File: config.mk
export PLATFORM = asap7
export DESIGN_NAME = clk_div_prog
export DESIGN_NICKNAME = d
export VERILOG_FILES = /design/src/rtl/clk_div_pkg.sv /design/src/rtl/phase_cnt4.sv /design/src/rtl/clk_div_prog.sv
export SDC_FILE = /design/constraint.sdc
export NUM_CORES = 1
export LEC_CHECK = 0
export BUFFER_PORTS_ARGS = -buffer_cell BUFx2_ASAP7_75t_R
export CORE_ASPECT_RATIO = 0.8
export CORE_MARGIN = 1
export CORE_UTILIZATION = 45
export CORNER = TC
export DETAILED_ROUTE_END_ITERATION = 10
export PLACE_DENSITY_LB_ADDON = 0.2
export SYNTH_ARGS = -nofsm -noshare
export SYNTH_HDL_FRONTEND = slang
export SYNTH_SLANG_ARGS = --single-unit
File: constraint.sdc
# times in ps, capacitances in fF
create_clock -name clk -period 590 [get_ports clk]
set_clock_uncertainty 10 [all_clocks]
set_input_delay 29.5 -clock clk [delete_from_list [all_inputs] [get_ports clk]]
set_output_delay 29.5 -clock clk [all_outputs]
set_load 1 [all_outputs]
File: src/rtl/clk_div_pkg.sv
// Shared definitions for the programmable clock divider: FSM encoding and ratio limits.
package clk_div_pkg;

    typedef enum logic [1:0] {
        IDLE = 2'd0,
        RUN  = 2'd1,
        PEND = 2'd2
    } state_t;

    localparam int unsigned MIN_DIV = 2;

endpackage

File: src/rtl/phase_cnt4.sv
// Two-bit wrapping counter of divided periods; advances once per asserted inc.
module phase_cnt4 (
    input  logic       clk,
    input  logic       rst,
    input  logic       inc,
    output logic [1:0] cnt
);

    always_ff @(posedge clk or posedge rst) begin
        if (rst) begin
            cnt <= 2'd0;
        end else if (inc) begin
            cnt <= cnt + 2'd1;
        end
    end

endmodule

File: src/rtl/clk_div_prog.sv
// Programmable integer clock divider producing a registered divided waveform, a period tick
// and a period counter, with a ready/valid port for changing the ratio on period boundaries.
module clk_div_prog #(
    parameter int CNT_W   = 8,
    parameter int DEF_DIV = 4
) (
    input  logic             clk,
    input  logic             rst,
    input  logic             en,
    input  logic             cfg_valid,
    input  logic [CNT_W-1:0] cfg_div,
    output logic             cfg_ready,
    output logic             cfg_err,
    output logic             clk_out,
    output logic             tick,
    output logic [1:0]       po_cnt
);
    import clk_div_pkg::*;

    localparam logic [CNT_W-1:0] ONE     = CNT_W'(1);
    localparam logic [CNT_W-1:0] MIN_R   = CNT_W'(MIN_DIV);
    localparam logic [CNT_W-1:0] DEF_R   = CNT_W'(DEF_DIV);

    state_t           st, st_nxt;
    logic [CNT_W-1:0] cnt, cnt_nxt;
    logic [CNT_W-1:0] div_act, div_act_nxt;
    logic [CNT_W-1:0] div_pend, div_pend_nxt;
    logic             xfer, legal, wrap, active_nxt;

    assign cfg_ready = (st != PEND);
    assign xfer      = cfg_valid && cfg_ready;
    assign legal     = xfer && (cfg_div >= MIN_R);
    assign wrap      = (cnt == div_act - ONE);

    always_comb begin
        st_nxt       = st;
        cnt_nxt      = cnt;
        div_act_nxt  = div_act;
        div_pend_nxt = div_pend;
        case (st)
            IDLE: begin
                cnt_nxt = '0;
                if (legal) div_act_nxt = cfg_div;
                if (en)    st_nxt      = RUN;
            end
            RUN: begin
                if (!en) begin
                    // A ratio offered on the falling edge of en takes effect on the next run.
                    st_nxt  = IDLE;
                    cnt_nxt = '0;
                    if (legal) div_act_nxt = cfg_div;
                end else begin
                    cnt_nxt = wrap ? '0 : cnt + ONE;
                    if (legal) begin
                        div_pend_nxt = cfg_div;
                        st_nxt       = PEND;
                    end
                end
            end
            PEND: begin
                if (!en) begin
                    st_nxt      = IDLE;
                    cnt_nxt     = '0;
                    div_act_nxt = div_pend;
                end else if (wrap) begin
                    st_nxt      = RUN;
                    cnt_nxt     = '0;
                    div_act_nxt = div_pend;
                end else begin
                    cnt_nxt = cnt + ONE;
                end
            end
            default: begin
                st_nxt  = IDLE;
                cnt_nxt = '0;
            end
        endcase
    end

    assign active_nxt = (st_nxt != IDLE);

    // Outputs are registered from next-state values so they describe the state they enter with.
    always_ff @(posedge clk or posedge rst) begin
        if (rst) begin
            st       <= IDLE;
            cnt      <= '0;
            div_act  <= DEF_R;
            div_pend <= '0;
            clk_out  <= 1'b0;
            tick     <= 1'b0;
            cfg_err  <= 1'b0;
        end else begin
            st       <= st_nxt;
            cnt      <= cnt_nxt;
            div_act  <= div_act_nxt;
            div_pend <= div_pend_nxt;
            clk_out  <= active_nxt && (cnt_nxt < (div_act_nxt >> 1));
            tick     <= active_nxt && (cnt_nxt == '0);
            cfg_err  <= xfer && (cfg_div < MIN_R);
        end
    end

    phase_cnt4 u_phase_cnt4 (
        .clk (clk),
        .rst (rst),
        .inc (tick),
        .cnt (po_cnt)
    );

endmodule
Word-level counts from Yosys, hierarchy flattened. Index checks and enable logic that the tools add are counted.

Bits of input ports: 12. Flip-flop bits (word level): 31. Bits in latches: 0. Memory bits (writable): 0. Logic and storage cells: 47. ROM bits: 0. Memories kept: 0.

Magnitude comparators: 3. Reductions and logical operators: 12. Add/subtract/negate cells: 3. Divide/modulo/power cells: 0. Bitwise operators: 0. Muxes and demuxes: 14. Multiply operators: 0. Equal/unequal tests: 6. Shift operators: 0.

Operators by type and width (number): 8-bit two-way mux (7); 8-bit one-hot mux with 3 select lines (1); 2-bit two-way mux (5); 8-bit by 1-bit adder with 8-bit output, second input constant (1); 8-bit == test (1); 8-bit by 2-bit greater-or-equal comparator with 1-bit output, second input constant (1); 8-bit logical NOT (1); 8-bit by 2-bit < comparator with 1-bit output, second input constant (1); 8-bit by 7-bit < comparator with 1-bit output (1); 8-bit by 1-bit subtractor with 8-bit output, second input constant (1); 2-bit one-hot mux with 3 select lines (1); 3-bit AND reduction (2); 1-bit logical AND (5); 2-bit != test, second input constant (2); 3-bit != test, second input constant (1); 3-bit nonzero test (1); 2-bit by 1-bit adder with 2-bit output, second input constant (1); 2-bit by 1-bit == test with 1-bit output, second input constant (1); 2-bit == test, second input constant (1); 2-bit logical NOT (1); 2-bit nonzero test (1); 2-bit OR reduction (1).

Longest topological paths before layout. Gate-level depths: netlist (run 1).

Depth in word-level cells: 8. Mapped depth: 12.

By module. A second synthesis (run 1) with hierarchy kept.

Cell total of the unflattened synthesis: 206. Area total of the unflattened synthesis: 29.422 um2.

By module, submodules not included: clk_div_prog (instances 1, area each 27.964 um2, cells each 197, sequential area each 10.993 um2); phase_cnt4 (instances 1, area each 1.458 um2, cells each 9, sequential area each 0.758 um2).

Worst setup path after synthesis (run 1). No wires, ideal clock.

Path kind: register to register. Start: register div_act[0]. End: register clk_out. Slack: 179.5 ps. Stages on the path, launching flop included: 13. Library setup time: 8.3 ps. Arrival time: 392.2 ps. Buffers on the path: 2. Path through: DFFASRHQNx1 AND5x2 AND3x1 OR3x2 NOR3x1 AO21x1 BUFx6f OAI21x1 AO221x1 BUFx6f AO32x1 OA21x2 OA21x2.

Cells in the longest elaborated chain, start to end: 7. Elaborated cells on any way between the ends: 14. Those cells by class: add/sub: 1; order compare: 1; eq/ne: 1; mux: 9; reduce/logical: 2.

Ends and longest elaborated chain: start: declaration (line clk_div_prog.sv:26) `logic [CNT_W-1:0] div_act, div_act_nxt;`; start signal: assignment (line clk_div_prog.sv:95) `div_act <= div_act_nxt;`; 8-bit by 1-bit subtractor with 8-bit output (line clk_div_prog.sv:33) `assign wrap = (cnt == div_act - ONE);`; 8-bit == test (line clk_div_prog.sv:33); 8-bit two-way mux (line clk_div_prog.sv:65) `end else if (wrap) begin`; 8-bit two-way mux (line clk_div_prog.sv:61) `if (!en) begin`; 8-bit one-hot mux with 3 select lines (line clk_div_prog.sv:40) `case (st)`; net div_act_nxt[1] (line clk_div_prog.sv:26); 8-bit by 7-bit < comparator with 1-bit output (line clk_div_prog.sv:97) `clk_out <= active_nxt && (cnt_nxt < (div_act_nxt >> 1));`; 1-bit logical AND (line clk_div_prog.sv:97); end signal: assignment (line clk_div_prog.sv:97); end: declaration (line clk_div_prog.sv:14) `output logic clk_out,`.

The timed path passes the listed nets, and every way through them passes these cells. The select of a mux whose other input is x is not followed. A chain may end at the register's enable or synchronous reset.

Worst setup path in the final report (run 1).
Start: register div_act[2]. End: register clk_out.

Cells in the longest elaborated chain, start to end: 7. Elaborated cells on any way between the ends: 16. Those cells by class: add/sub: 1; order compare: 1; eq/ne: 1; mux: 11; reduce/logical: 2.

Ends and longest elaborated chain (line): 8-bit by 1-bit subtractor with 8-bit output (clk_div_prog.sv:33); 8-bit == test (clk_div_prog.sv:33); 8-bit two-way mux, or another cell as far along (clk_div_prog.sv:65); 8-bit two-way mux / 2-bit two-way mux (equally long branches) (clk_div_prog.sv:61); 8-bit one-hot mux with 3 select lines, or another cell as far along (clk_div_prog.sv:40); 8-bit by 7-bit < comparator with 1-bit output / 2-bit nonzero test (equally long branches) (clk_div_prog.sv:97, clk_div_prog.sv:80); 1-bit logical AND (*) (clk_div_prog.sv:97).

Mark *: on every way between the ends. The rest lies on a longest branch, timed or not. The select of a mux whose other input is x is not followed.

==> results of run 1 <==
-- worst max path at each step --
stage | start | endpoint | slack [ps]
floorplan | div_act[0]$_DFFE_PP0P_ | clk_out$_DFF_PP0_ | 179
finish | div_act[2]$_DFF_PP1_ | clk_out$_DFF_PP0_ | 150
global placement | div_act[2]$_DFF_PP1_ | clk_out$_DFF_PP0_ | 161
detailed placement | div_act[2]$_DFF_PP1_ | clk_out$_DFF_PP0_ | 160
CTS | div_act[2]$_DFF_PP1_ | clk_out$_DFF_PP0_ | 152
global route | div_act[0]$_DFFE_PP0P_ | clk_out$_DFF_PP0_ | 139
-- per-stage QoR --
stage	util (%)	worst slack [ps]	cell area, um^2
2_1_floorplan	-	179	31.5
3_3_place_gp	52.0	161	33.1
3_5_place_dp	52.0	160	33.1
4_1_cts	54.3	152	34.6
5_1_grt	54.3	139	34.6
6_report	54.3	150	34.6
-- kinds of logic (layout without fill, tap and decap cells) --
logic type      Yosys count  in the layout  share of synthesized area [%]
other cells               1             31                          0.145
buf+inv                  45             70                           8.85
compound gates           50             50                           19.4
xor+xnor                 14             14                           7.54
flops                    31             31                           39.0
fa+ha+maj                 1              1                          0.435
simple gates             79             79                           24.6
-- area by class of cell --
class | instances | area (um^2) | share of cell area [%]
Sequential cell | 31 | 11.8 | 34.0
Clock buffer | 8 | 0.714 | 2.06
Tie cell | 31 | 1.36 | 3.92
Multi-Input combinational cell | 144 | 15.7 | 45.3
Inverter | 33 | 1.46 | 4.21
Tap cell | 52 | 1.52 | 4.38
Timing Repair Buffer | 29 | 2.13 | 6.15
-- cell usage after synthesis (4+ instances only) --
cell type	n	share of area, %
OR3x1	11	3.2
OR2x2	5	1.5
AO21x1	11	3.2
AO32x1	6	2.3
BUFx6f	4	1.9
NOR2x1	4	1.2
AND2x2	7	2.0
XOR2x2	6	3.2
INVx1	32	4.6
DFFASRHQNx1	31	39
NAND2x1	21	6.1
AND4x1	6	2.0
AND3x1	13	3.8
OR4x1	9	3.0
XNOR2x2	6	3.2
BUFx2	5	1.2
OA21x2	14	4.7
-- worst min-delay path: stages --
cell and delay [ps]:
BUFx2 15, BUFx2 18, OA21x2 23
-- per-layer routing --
layer	wire, um	up-vias	track usage, %
M4	57	28	1.99
M2	245	1207	18.2
M5	23	0	2.56
M6	0	0	0
M7	0	-	0
M1	-	831	-
M3	240	152	11.7
-- repair_timing --
item	CTS	global route
hold buffers	11	0
endpoints found under the hold margin	13	0
gates resized for setup	0	0
-- power breakdown --
group / leakage, nW / switching [mW] / internal [mW]
Clock: 0.784 / 0.0207 / 0.0190
Sequential: 5.18 / 0.0140 / 0.0666
Combinational: 16.4 / 0.0388 / 0.0432
-- sequential cells by signal, indices dropped and copies added (netlist names) --
register	flops
st	2
cfg_err	1
cnt	8
div_pend	8
tick	1
div_act	8
u_phase_cnt4.cnt	2
clk_out	1
==> reports/results.md, run 1 <==
- result of the run: completed
- area of the die: 104 um^2
- sequential element share of the synthesized area: 39.0%
- row cnt: 26
- ordered list of cells on the worst path: AND3x1 > AND4x1 > XNOR2x2 > AND2x2 > AO21x1 > OA21x2 > OA211x2 > OAI22x1 > OA211x2 > OA21x2
- RSZ-0062 raised after global routing: false
- Pleak: 22.3 nW
- slowest cell on the critical path: DFFASRHQNx1
- highest achievable clock rate: 2270 MHz
- share of the clock period used by the worst path: 74.6%
- global placer's final weighted congestion: 0.552
- cell at the root of the clock tree: BUFx2
- Inst Count DP: 309
- Worst path depth: 10
- setup violation total in the final timing report: 0
- Yosys reg bits: 31
- width of the chip: 11.2 um
- hold slack: 5.63 ps
- maximum vdd ir drop: 1220 uV
- count of antenna-violating nets left after detailed routing: 0
- beginning of the worst register-to-register path: div_act[2]$_DFF_PP1_
- Die Height: 9.32 um
- count of boundary I/O pins: 18
- Bufs on Longest Clock Path: 2
- final critical path time including I/O delays and setup: 440 ps
- CTS H-tree lvls: 2
- number of remaining DRC errors: 0
- final-report hold violation count: 0
- Synth Instances: 221
- actual transition at the worst max-transition pin: 107 ps
- detailed-routing iteration count for the pre-antenna-repair pass: 4
- critical path peak fanout: 8
- data arrival time of the worst path: 466 ps
- Hold EP: div_pend[0]$_DFFE_PP0P_
- endpoint class of the critical path: register
- top library cells by usage in the layout, fill and taps aside: BUFx2 (35), INVx1 (32), DFFASRHQNx1 (31), TIEHIx1 (31), NAND2x1 (21)
- maximum capacitance violations: 0
- proportion of register bits with asynchronous set or reset after synthesis: 100%
- number of different library cells in the post-synthesis netlist: 35
- family of cells with the greatest summed delay on the critical path: compound AO/OA/AOI/OAI gates
- first-pass GRT wire length: 933 um
- buffer count from post-CTS setup fixing: 0
- Total Power Consumption: 0.202 mW
- ys flop type: DFFASRHQNx1
- mapped cell area: 30.2 um^2
- count of port buffers added during placement: 17
- remaining max-slew budget at the tightest pin: 66.6%
- share of cells above drive strength 1: 30.8%
- total number of vias: 2218
- initial core utilization: 47.3%
- diodes inserted: 0
- placeable core area: 63.7 um^2
- leading cell type in the layout, fill and taps excluded: BUFx2
- worst setup path category: register to register
- Sum Neg Setup Slack: 0 ps
- number of nets in the finished design: 287
- Setup crit start kind: register
- CP max stage delay: 88 ps
- Routed WL per cell: 1.73 um
- data required time at the worst endpoint: 615 ps
- wirelength, routed: 567 um
- cts bufs inserted: 5
- per-instance average area after synthesis: 0.136 um^2
- critical path buffer and inverter count: 0
- clock tree from TritonCTS: done
- clk sinks: 31
- Synth Warn #: 1
- Hold Path Cell Cnt: 3
- Register-to-Register Setup Slack: 150 ps
- vias in the first global route: 1988
- detailed placement HPWL: 438 um
- number of fillers in the final layout: 350
- Register-to-Register Path Depth: 10
- final standard cell count with taps included and fillers excluded: 328
- P per Cell Area: 5840 nW/um^2
- average via count per standard cell: 6.76
- aggregate global-route resource usage: 6.98%
- relative area change from synthesis to final layout: 14.8%
- clock transition at the registers of the reported paths: 29 ps
- Slew Limit Fails: 0
- Congestion Overflow GR: 0
- maximum number of pins on one net before global-route repair: 32
- worst min-delay path category: primary input to register
- DR iter-0 viols: 92
- Skew-Pair Late Insertion Delay: 51 ps
- worst hold path startpoint: cfg_div[0]
- r2r endpoint: clk_out$_DFF_PP0_
No activity file was read; power rests on OpenSTA's default activity.
==> run 2: changes to the inputs <==
--- a/config.mk
+++ b/config.mk
@@ -5,6 +5,7 @@
 export SDC_FILE = /design/constraint.sdc
 export NUM_CORES = 1
 export LEC_CHECK = 0
+export ABC_AREA = 1
 export BUFFER_PORTS_ARGS = -buffer_cell BUFx2_ASAP7_75t_R
 export CORE_ASPECT_RATIO = 0.8
 export CORE_MARGIN = 1
==> constraint.sdc (replaced) <==
# times in ps, capacitances in fF
create_clock -name clk -period 449 [get_ports clk]
set_clock_uncertainty 10 [all_clocks]
set_input_delay 22.45 -clock clk [delete_from_list [all_inputs] [get_ports clk]]
set_output_delay 22.45 -clock clk [all_outputs]
set_load 1 [all_outputs]
==> run 2 against run 1 <==
  * Via count up 29%
  * Critical path depth up 5
  * Worst hold slack worse by 0.11 ps
  * Routed wire length up 38%
  * Global-route usage up 0.72 points
  * Clock power up 51%
  * Largest cell class unchanged
  * Critical endpoint unchanged
  * Highest routed layer unchanged
  * Worst setup slack worse by 130 ps
  * Die area up 24%
  * Utilization up 0.93 points
  * Critical path type unchanged
  * Cell area up 34%
  * Combinational power up 140%
  * First-iteration DRC count down 60%
==> reports/results.md, run 2 <==
- total number of vias: 2871, +29%
- wirelength, routed: 780 um, +38%
- maximum capacitance violations: 0, unchanged
- Synth Instances: 320, +45%
- clk sinks: 31, unchanged
- detailed placement HPWL: 629 um, +44%
- relative area change from synthesis to final layout: 18.6%
- Bufs on Longest Clock Path: 2, unchanged
- placeable core area: 84.0 um^2, +32%
- aggregate global-route resource usage: 7.70%, +0.72 points
- first-pass GRT wire length: 1260 um, +35%
- CP max stage delay: 80 ps, -9 ps
- vias in the first global route: 2651, +33%
- proportion of register bits with asynchronous set or reset after synthesis: 100%, unchanged
- worst setup path category: register to register
- highest achievable clock rate: 2310 MHz, +1.6%
- final critical path time including I/O delays and setup: 433 ps, -6.96 ps
- most common cell in the synthesized netlist: INVx1
- register share of total power: 27.5%, -12 points
- most heavily used metal layer in global routing: M2
- number of remaining DRC errors: 0, unchanged
- row cnt: 30, +15%
- DR iter-0 viols: 37, -60%
- ys flop type: DFFASRHQNx1
- actual transition at the worst max-transition pin: 158 ps, +51.4 ps
- M2 GRT Util: 19.2%, +0.99 points
- biggest registers after layout: cnt (8), div_act (8), div_pend (8)
- leading cell types by total area after synthesis: DFFASRHQNx1 (30%), NAND2x1 (8.5%), AOI21x1 (8.3%)
- hold slack: 5.52 ps, -0.108 ps
- initial core utilization: 46.6%, -0.75 points
- Post-Route Utilization: 55.3%, +0.93 points
- remaining max-slew budget at the tightest pin: 50.5%, -16 points
- maximum vdd ir drop: 2630 uV, +110%
- cts bufs inserted: 5, unchanged
- final-report hold violation count: 0, unchanged
- area of the die: 128 um^2, +24%
- endpoint class of the critical path: register
- Comb power frac: 55.4%, +15 points
- count of port buffers added during placement: 17, unchanged
- critical path peak fanout: 6, -2
- top library cells by usage in the layout, fill and taps aside: INVx1 (55), NAND2x1 (37), BUFx2 (33)
- mapped cell area: 39.1 um^2, +30%
- setup violation total in the final timing report: 0, unchanged
- average via count per standard cell: 6.25, -7.5%
- per-instance average area after synthesis: 0.122 um^2, -10%
- Setup crit start kind: register
- net load switching power: 0.153 mW, +110%
- clock network fraction of design power: 17.1%, -2.5 points
- count of antenna-violating nets left after detailed routing: 0, unchanged
- leading area contributor after synthesis: DFFASRHQNx1
- share of cells above drive strength 1: 27.1%, -3.7 points
- share of the clock period used by the worst path: 96.5%, +22 points
- CTS H-tree lvls: 2, unchanged
- sequential element share of the synthesized area: 30.0%, -8.9 points
- Yosys top cell area share: 30.0%, -8.9 points
- cell internal pwr: 0.196 mW, +52%
- clock tree from TritonCTS: done
- worst min-delay path category: primary input to register
- Skew-Pair Late Insertion Delay: 53 ps, +2 ps
- global placer's final weighted congestion: 0.558, +1.1%
- Synth Warn #: 1, unchanged
- switching fraction of total power: 43.8%, +7.5 points
- global-route M3 utilization: 15.0%, +3.3 points
- Slew Limit Fails: 0, unchanged
- slowest cell on the critical path: DFFASRHQNx1
- M4 layer usage reported by global route: 1.81%, -0.18 points
- cell at the root of the clock tree: BUFx2
- ordered list of cells on the worst path: NAND2x2 > BUFx3 > XOR2x2 > NAND2x1 > AOI21x1 > NAND2x1 > NOR2x2 > AOI21x1 > INVx3 > OR3x2 > INVx3 > NOR2x1 > OAI21x1 > NOR2x1 > AOI21x1
- leading cell type in the layout, fill and taps excluded: INVx1
- Die Height: 10.3 um, +11%
- detailed-routing iteration count for the pre-antenna-repair pass: 2, -2
- count of boundary I/O pins: 18, unchanged
- Commonest cells post-synth: INVx1 (55), NAND2x1 (38), DFFASRHQNx1 (31)
- number of nets in the finished design: 410, +43%
- data required time at the worst endpoint: 476 ps, -140 ps
- Congestion Overflow GR: 0, unchanged
- width of the chip: 12.4 um, +11%
- result of the run: completed
- maximum number of pins on one net before global-route repair: 18, -44%
- clock transition at the registers of the reported paths: 32 ps, +3 ps
- Pleak: 33.6 nW, +50%
- diodes inserted: 0, unchanged
- data arrival time of the worst path: 460 ps, -5 ps
- number of fillers in the final layout: 468, +34%
- CP most frequent cell: AOI21x1
- Yosys reg bits: 31, unchanged
- Routed WL per cell: 1.70 um, -1.7%
- P per Cell Area: 7520 nW/um^2, +29%
- number of different library cells in the post-synthesis netlist: 32, -8.6%
## run 2: changes by cell type in the layout (fill, tap and decap cells not counted), moves of 8 or more
cell / change
OAI21x1: +23
INVx1: +23
XOR2x2: +9
BUFx3: +21
NAND3x1: +10
OA21x2: -9
NOR2x1: +23
AOI21x1: +25
OR4x1: -8
NAND2x1: +16
OR3x1: -9
## run 2: layout make-up
class	count	area, um^2	share of cell area (%)
Multi-Input combinational cell	217	23.7	51.1
Inverter	60	2.77	5.97
Timing Repair Buffer	52	4.26	9.17
Tap cell	60	1.75	3.77
Clock inverter	1	0.0729	0.157
Tie cell	31	1.36	2.92
Sequential cell	31	11.8	25.3
Clock buffer	7	0.744	1.60
## run 2: cells by family (layout without fill, tap and decap cells)
| family | count (synthesis) | in the layout | share of synthesized area (%) |
|---|---|---|---|
| AO/OA/AOI/OAI | 77 | 77 | 22.0 |
| AND/OR/NAND/NOR | 124 | 124 | 31.9 |
| other | 1 | 31 | 0.112 |
| flip-flops | 31 | 31 | 30.0 |
| XOR/XNOR | 16 | 16 | 6.56 |
| buffers and inverters | 71 | 120 | 9.39 |
## run 2: power groups by stage
stage / clock [mW] / combinational (mW) / sequential [mW]
after floorplan: 0 / 0.157 / 0.0966
after global placement: 0 / 0.180 / 0.0982
after detailed placement: 0 / 0.182 / 0.0986
after CTS: 0.0600 / 0.184 / 0.0964
after global routing: 0.0625 / 0.203 / 0.0972
final: 0.0597 / 0.193 / 0.0961
## run 2: metrics by stage
stage	TNS (ps)	instances	cell area [um^2]	power (mW)	worst slack, ps
after floorplan	0	350	40.4	0.254	25.9
after global placement	0	430	43.8	0.278	21.0
after detailed placement	0	430	43.8	0.280	17.2
after CTS	0	449	45.4	0.340	12.0
after global routing	-1.95	459	46.4	0.363	-1.95
final	0	459	46.4	0.349	15.7
## run 2: routing by layer
layer / routed length [um] / part of all wire [%]
M7: 0 / 0
M6: 0 / 0
M5: 10 / 1.3
M4: 62 / 7.9
M3: 383 / 49
M2: 323 / 41
## run 2: critical path: cells and delay by family (launching register included)
kind,cells,cell delay [ps]
simple gates,7,158
compound gates,4,84
flops,1,80
buf+inv,3,54
xor+xnor,1,28
## run 2: path summary, 6_finish.rpt
| path | slack (ps) | to | cells after the start | start |
|---|---|---|---|---|
| max | 16 | clk_out$_DFF_PP0_ | 15 | div_act[0]$_DFFE_PP0P_ |
| min | 6 | cfg_err$_DFF_PP0_ | 4 | cfg_valid |
| max reg2reg | 16 | clk_out$_DFF_PP0_ | 15 | div_act[0]$_DFFE_PP0P_ |
| min reg2reg | 59 | div_pend[5]$_DFFE_PP0P_ | 2 | div_pend[5]$_DFFE_PP0P_ |
| max in group asynchronous | 324 | tick$_DFF_PP0_ | 4 | rst |
| min in group asynchronous | 8 | div_pend[7]$_DFFE_PP0P_ | 3 | rst |
## run 2: repair_timing
action	4_1_cts	5_1_grt
hold endpoints to repair	25	0
endpoints found under the setup margin	0	1
gates resized for setup	0	2
hold buffers	11	0
setup buffers	0	10
